==> src/rtl/seg_scan_driver.sv <==
// seg_scan_driver: time-multiplexed 7-segment display driver.
// A prescaler produces a slot tick every REFRESH_DIV clocks. Each tick
// advances the scanned digit. New display data is double-buffered: a load
// goes into a pending buffer, which is copied to the active buffer only when
// the scan wraps back to digit 0, so a frame never shows mixed data.
// seg, an and frame_start are registered from the next-cycle scan state.
// This means the outputs change on the same edge as the digit index.
// hex_mode and digit_en act as live inputs with one clock of latency.
// Optional feature: define SEG_LEADING_ZERO_BLANK_EN to blank leading zeros
// on digits 1..NUM_DIGITS-1. Digit 0 is never blanked.
module seg_scan_driver #(
    parameter int NUM_DIGITS  = 4,
    parameter int REFRESH_DIV = 100000
) (
    input  logic                    clk,
    input  logic                    rst_n,
    input  logic [4*NUM_DIGITS-1:0] digits,
    input  logic [NUM_DIGITS-1:0]   dp_in,
    input  logic [NUM_DIGITS-1:0]   digit_en,
    input  logic                    hex_mode,
    input  logic                    load,
    output logic [7:0]              seg,
    output logic [NUM_DIGITS-1:0]   an,
    output logic                    frame_start
);

    localparam int DW = 4 * NUM_DIGITS;
    localparam int PW = $clog2(REFRESH_DIV);
    localparam int IW = (NUM_DIGITS > 1) ? $clog2(NUM_DIGITS) : 1;
    localparam logic [PW-1:0] PRE_LAST = PW'(REFRESH_DIV - 1);
    localparam logic [IW-1:0] IDX_LAST = IW'(NUM_DIGITS - 1);

    logic [PW-1:0]         prescaler_r;
    logic [IW-1:0]         index_r;
    logic [DW-1:0]         active_digits_r;
    logic [NUM_DIGITS-1:0] active_dp_r;
    logic [DW-1:0]         pend_digits_r;
    logic [NUM_DIGITS-1:0] pend_dp_r;
    logic                  pend_valid_r;

    logic                  tick_s;
    logic                  wrap_s;
    logic [PW-1:0]         prescaler_next_s;
    logic [IW-1:0]         idx_next_s;
    logic [DW-1:0]         active_digits_next_s;
    logic [NUM_DIGITS-1:0] active_dp_next_s;
    logic [3:0]            code_s;
    logic                  dp_bit_s;
    logic                  en_bit_s;
    logic [7:0]            glyph_s;
    logic [7:0]            seg_s;
    logic [NUM_DIGITS-1:0] an_s;

    // Glyphs are active-low a..g in bits 7..1. Bit 0 (dp) is returned as off.
    function automatic logic [7:0] glyph(input logic [3:0] code, input logic hex_en);
        logic [7:0] g;
        case (code)
            4'h0:    g = 8'h03;
            4'h1:    g = 8'h9F;
            4'h2:    g = 8'h25;
            4'h3:    g = 8'h0D;
            4'h4:    g = 8'h99;
            4'h5:    g = 8'h49;
            4'h6:    g = 8'h41;
            4'h7:    g = 8'h1F;
            4'h8:    g = 8'h01;
            4'h9:    g = 8'h09;
            4'hA:    g = hex_en ? 8'h11 : 8'hFF;
            4'hB:    g = hex_en ? 8'hC1 : 8'hFF;
            4'hC:    g = hex_en ? 8'h63 : 8'hFF;
            4'hD:    g = hex_en ? 8'h85 : 8'hFF;
            4'hE:    g = hex_en ? 8'h61 : 8'hFF;
            4'hF:    g = hex_en ? 8'h71 : 8'hFF;
            default: g = 8'hFF;
        endcase
        return g;
    endfunction

`ifdef SEG_LEADING_ZERO_BLANK_EN
    // A digit above position 0 is a leading zero when it and every higher digit is zero.
    function automatic logic lz_blank(input logic [DW-1:0] codes, input logic [IW-1:0] idx);
        logic [DW-1:0] upper;
        upper = codes >> {idx, 2'b00};
        return (idx != {IW{1'b0}}) && (upper == {DW{1'b0}});
    endfunction
`endif

    // Scan sequencing: prescaler tick, digit index advance and frame wrap.
    always_comb begin
        tick_s = (prescaler_r == PRE_LAST);
        wrap_s = tick_s && (index_r == IDX_LAST);
        if (tick_s) begin
            prescaler_next_s = {PW{1'b0}};
        end else begin
            prescaler_next_s = prescaler_r + PW'(1);
        end
        if (wrap_s) begin
            idx_next_s = {IW{1'b0}};
        end else if (tick_s) begin
            idx_next_s = index_r + IW'(1);
        end else begin
            idx_next_s = index_r;
        end
    end

    // Active buffer update: a load on the wrap tick goes straight to active,
    // otherwise pending data is committed at the wrap.
    always_comb begin
        if (wrap_s && load) begin
            active_digits_next_s = digits;
            active_dp_next_s     = dp_in;
        end else if (wrap_s && pend_valid_r) begin
            active_digits_next_s = pend_digits_r;
            active_dp_next_s     = pend_dp_r;
        end else begin
            active_digits_next_s = active_digits_r;
            active_dp_next_s     = active_dp_r;
        end
    end

    // Segment and anode pattern for the digit that is shown after the next edge.
    always_comb begin
        code_s   = 4'(active_digits_next_s >> {idx_next_s, 2'b00});
        dp_bit_s = 1'(active_dp_next_s >> idx_next_s);
        en_bit_s = 1'(digit_en >> idx_next_s);
        glyph_s  = glyph(code_s, hex_mode);
`ifdef SEG_LEADING_ZERO_BLANK_EN
        if (lz_blank(active_digits_next_s, idx_next_s)) begin
            glyph_s = 8'hFF;
        end else begin
            glyph_s = glyph_s;
        end
`endif
        seg_s = {glyph_s[7:1], ~dp_bit_s};
        if (en_bit_s) begin
            an_s = ~(NUM_DIGITS'(1'b1) << idx_next_s);
        end else begin
            an_s = {NUM_DIGITS{1'b1}};
        end
    end

    // Prescaler and digit index registers.
    always_ff @(posedge clk or negedge rst_n) begin
        if (!rst_n) begin
            prescaler_r <= {PW{1'b0}};
            index_r     <= {IW{1'b0}};
        end else begin
            prescaler_r <= prescaler_next_s;
            index_r     <= idx_next_s;
        end
    end

    // Double buffer. A repeated load overwrites pending; a wrap empties pending.
    always_ff @(posedge clk or negedge rst_n) begin
        if (!rst_n) begin
            active_digits_r <= {DW{1'b0}};
            active_dp_r     <= {NUM_DIGITS{1'b0}};
            pend_digits_r   <= {DW{1'b0}};
            pend_dp_r       <= {NUM_DIGITS{1'b0}};
            pend_valid_r    <= 1'b0;
        end else begin
            active_digits_r <= active_digits_next_s;
            active_dp_r     <= active_dp_next_s;
            if (load && !wrap_s) begin
                pend_digits_r <= digits;
                pend_dp_r     <= dp_in;
                pend_valid_r  <= 1'b1;
            end else if (wrap_s) begin
                pend_valid_r  <= 1'b0;
            end else begin
                pend_valid_r  <= pend_valid_r;
            end
        end
    end

    // Registered display outputs. frame_start marks the first cycle of digit 0.
    always_ff @(posedge clk or negedge rst_n) begin
        if (!rst_n) begin
            seg         <= 8'hFF;
            an          <= {NUM_DIGITS{1'b1}};
            frame_start <= 1'b0;
        end else begin
            seg         <= seg_s;
            an          <= an_s;
            frame_start <= wrap_s;
        end
    end

endmodule
==> config.mk <==
export PLATFORM = ihp-sg13g2
export DESIGN_NAME = seg_scan_driver
export DESIGN_NICKNAME = d
export VERILOG_FILES = /design/src/rtl/seg_scan_driver.sv
export SDC_FILE = /design/constraint.sdc
export NUM_CORES = 1
export LEC_CHECK = 0
export ABC_AREA = 1
export BUFFER_PORTS_ARGS = -buffer_cell sg13g2_buf_4
export CAP_MARGIN = 5
export CORE_ASPECT_RATIO = 1.75
export CORE_MARGIN = 20
export CORE_UTILIZATION = 35
export CTS_BUF_LIST = sg13g2_buf_4
export CTS_CLUSTER_DIAMETER = 30
export CTS_CLUSTER_SIZE = 4
export DETAILED_ROUTE_END_ITERATION = 6
export SETUP_SLACK_MARGIN = 0.1
export SLEW_MARGIN = 5
export SYNTH_ARGS = -nofsm -noshare
export SYNTH_HDL_FRONTEND = slang
export SYNTH_SLANG_ARGS = --single-unit
==> constraint.sdc <==
create_clock -name clk -period 2.15 [get_ports clk]
set_input_delay 0.43 -clock clk [delete_from_list [all_inputs] [get_ports clk]]
set_output_delay 0.43 -clock clk [all_outputs]
set_load 0.02 [all_outputs]
==> flow_metrics.env <==
export IMPL_worst_ep_arrival_time_ns=2.11
export IMPL_grt_pass1_wl_um=19900
export IMPL_antenna_left=0
export IMPL_clock_sinks=73
export IMPL_seq_area_frac_synth_pct=53.3
export IMPL_tightest_slew_ns=0.386
export IMPL_antenna_found_initial=0
export IMPL_grt_max_degree=17
export IMPL_die_h_um=223
export IMPL_drv_fanout=1
export IMPL_critPathMaxFanout=4
export IMPL_cts_buffers=17
export IMPL_grt_overflow_total=0
export IMPL_maxCapViolCount=0
export IMPL_dieArea_sq_mm=0.0323
export IMPL_coreArea_sq_mm=0.0185
export IMPL_port_buffers=40
export IMPL_place_inst=512
export IMPL_status="finished with violations"
export IMPL_drc=0
export IMPL_vdd_drop_max_uv=8710
export IMPL_cts_buffer_depth=2
export IMPL_holdBufCountCts=0
export IMPL_fin_util_pct=43.9
export IMPL_vias=3167
export IMPL_syn_cell_area_sq_mm=0.00671
export IMPL_min_path_type="in -> reg"
export IMPL_syn_area_per_cell_sq_um=15.0
export IMPL_fillers=1187
export IMPL_hold_viol_final=0
export IMPL_skew_ns=0.00642
export IMPL_route_metal3_wl_um=4840
export IMPL_layoutNonFillerInstCount=562
export IMPL_wire_per_inst_um=22.8
export IMPL_drv_slew=0
export IMPL_ys_warn_count=1
export IMPL_first_pass_iters=4
export IMPL_die_w_um=145
export IMPL_syn_to_final_growth_pct=21.1
export IMPL_end_kind="register"
export IMPL_synth_compound_area_share_pct=4.70
export IMPL_violations="max-fanout violations"
export IMPL_wirelength_um=12800
export IMPL_yosys_area_share_simple_pct=29.3
export IMPL_max_freq_ghz=0.520
export IMPL_diodes=0
export IMPL_worst_ep_required_time_ns=2.33
export IMPL_synth_comb_area_leader="simple AND/OR/NAND/NOR gates"
export IMPL_pin_count=41
export IMPL_reg2reg_slack_ns=0.23
export IMPL_layout_commonest_cell="nand2_1"
export IMPL_root_buffer="buf_4"
export IMPL_post_route_period_util_pct=89.5
export IMPL_tritoncts="built"
export IMPL_clk_insertion_delay_late_ns=0.30
export IMPL_period_minus_slack_ns=1.92
export IMPL_grt_pass1_vias=3160
export IMPL_crit_type="reg -> reg"
export IMPL_setup_viol=0
export IMPL_grt_use_total_pct=5.57
export IMPL_ys_ff_latch=73
export IMPL_final_net_count=585
export IMPL_worstHoldStart="digit_en[2]"
export IMPL_rsz0062_at_grt="no"
export IMPL_syn_nets=475
export IMPL_clk_pin_slew_worst_paths_ns=0.05
export IMPL_cts_max_level=4
export IMPL_mostFrequentLayoutCells="80 x nand2_1, 67 x dfrbpq_1, 61 x buf_4"
export IMPL_viasPerCell=5.64
export IMPL_routed_wl_metal4_um=646
export IMPL_wl_metal2_um=7330
export IMPL_rows=47
export IMPL_num_tap_cells=0
export IMPL_hold_slack_ns=0.281
export IMPL_initial_core_util_pct=36.3
export IMPL_muxShareOfSynthArea_pct=3.51
export IMPL_slew_headroom_pct=84.6
export IMPL_powerDensity_mw_per_mm2=311
export IMPL_dpl_hpwl_um=9900
export IMPL_synthXorXnorAreaFrac_pct=2.16
export IMPL_dr_first_iter_drc_count=156
export IMPL_ys_types=26
export IMPL_cellLeakagePower_nw=683
export IMPL_drive_gt1_share_pct=23.5
export IMPL_synthCells=447
export IMPL_p_total_w=0.00253
export IMPL_gp_congestion=0.503
export IMPL_fin_tns_setup_ns=0
export IMPL_startpoint="prescaler_r[0]"
export IMPL_cp_start_kind="register"
export IMPL_r2r_start="prescaler_r[0]"
[state kept, by name (all words and copies together) (netlist names)]
signal / flops
an: 4
pend_dp_r: 4
active_digits_r: 16
seg: 8
active_dp_r: 4
pend_digits_r: 16
pend_valid_r: 1
prescaler_r: 17
index_r: 2
frame_start: 1
[repair_timing]
item / in CTS / in global routing
setup buffers: 1 / 25
gates resized for setup: 3 / 55
cloned: 0 / 0
pin swaps: 1 / 23
endpoints found under the setup margin: 8 / 9
endpoints found under the hold margin: 0 / 0
[where the power goes]
part / switching (W) / internal, W
Sequential: 0.0000127 / 0.00180
Clock: 0.000316 / 0.000297
Combinational: 0.0000482 / 0.0000536
[through the flow]
stage,setup slack (ns),area [sq um]
floorplan,0.400,6710
global placement,0.0987,7450
detailed placement,0.0472,7450
CTS,0.112,7750
global route,0.0448,8130
finish,0.225,8130
[cells in the mapped netlist, drive strengths merged]
library cell / count / share of area, %
and2: 5 / 0.68
dfrbpq: 73 / 53
inv: 62 / 5.1
a21o: 1 / 0.19
a22oi: 2 / 0.32
nand3: 43 / 5.8
nand3b: 1 / 0.19
mux2: 13 / 3.5
nand4: 1 / 0.16
buf: 13 / 1.9
xnor2: 8 / 1.7
o21ai: 18 / 2.4
nor2b: 20 / 2.8
nor3: 14 / 2.0
nand2b: 2 / 0.27
a21oi: 13 / 1.8
nor2: 64 / 7.4
nand2: 92 / 10
xor2: 2 / 0.43
[worst max-delay path: stages (launching register included)]
cell and delay [ns]:
dfrbpq_2 0.20, nand2_2 0.06, nor3_2 0.12, nand3_1 0.14
nor2b_2 0.15, nand2_2 0.08, buf_2 0.09, buf_2 0.09
nand2_1 0.05, nand3_1 0.08, nand3_1 0.07, buf_4 0.11
inv_1 0.04, nor2_2 0.05, nand2_2 0.09, nor2_2 0.11
nand3_1 0.15, nand3_1 0.09, nor2b_1 0.04
[metal layers]
metal   vias to the layer above  global-route usage, %  share of wire, %
Metal1                     1688                      -                 -
Metal2                     1398                   15.4                57
Metal5                        -                      0                 0
Metal3                       81                   7.60                38
Metal4                        0                  0.310               5.0
[cell families (layout without fill, tap and decap cells)]
| family | Yosys count | count (layout) |
|---|---|---|
| AND/OR/NAND/NOR | 242 | 242 |
| XOR/XNOR | 10 | 10 |
| flip-flops | 73 | 73 |
| buffers and inverters | 75 | 190 |
| multiplexers | 13 | 13 |
| AO/OA/AOI/OAI | 34 | 34 |
[worst paths after layout]
path / to / cells past startpoint
min in group asynchronous: pend_digits_r[5] / 1
setup / recovery: seg[3] / 18
hold reg to reg: prescaler_r[11] / 1
setup reg to reg: seg[3] / 18
hold / removal: an[2] / 2
max in group asynchronous: prescaler_r[5] / 3
[final cells by class]
type,instances,area [sq um],area share (%)
Sequential cell,73,3590,44.1
Multi-Input combinational cell,299,2770,34.1
Timing Repair Buffer,104,1130,13.9
Inverter,62,359,4.42
Clock buffer,17,247,3.03
Clock inverter,7,38.1,0.469
(Power assumes the default switching activity.)
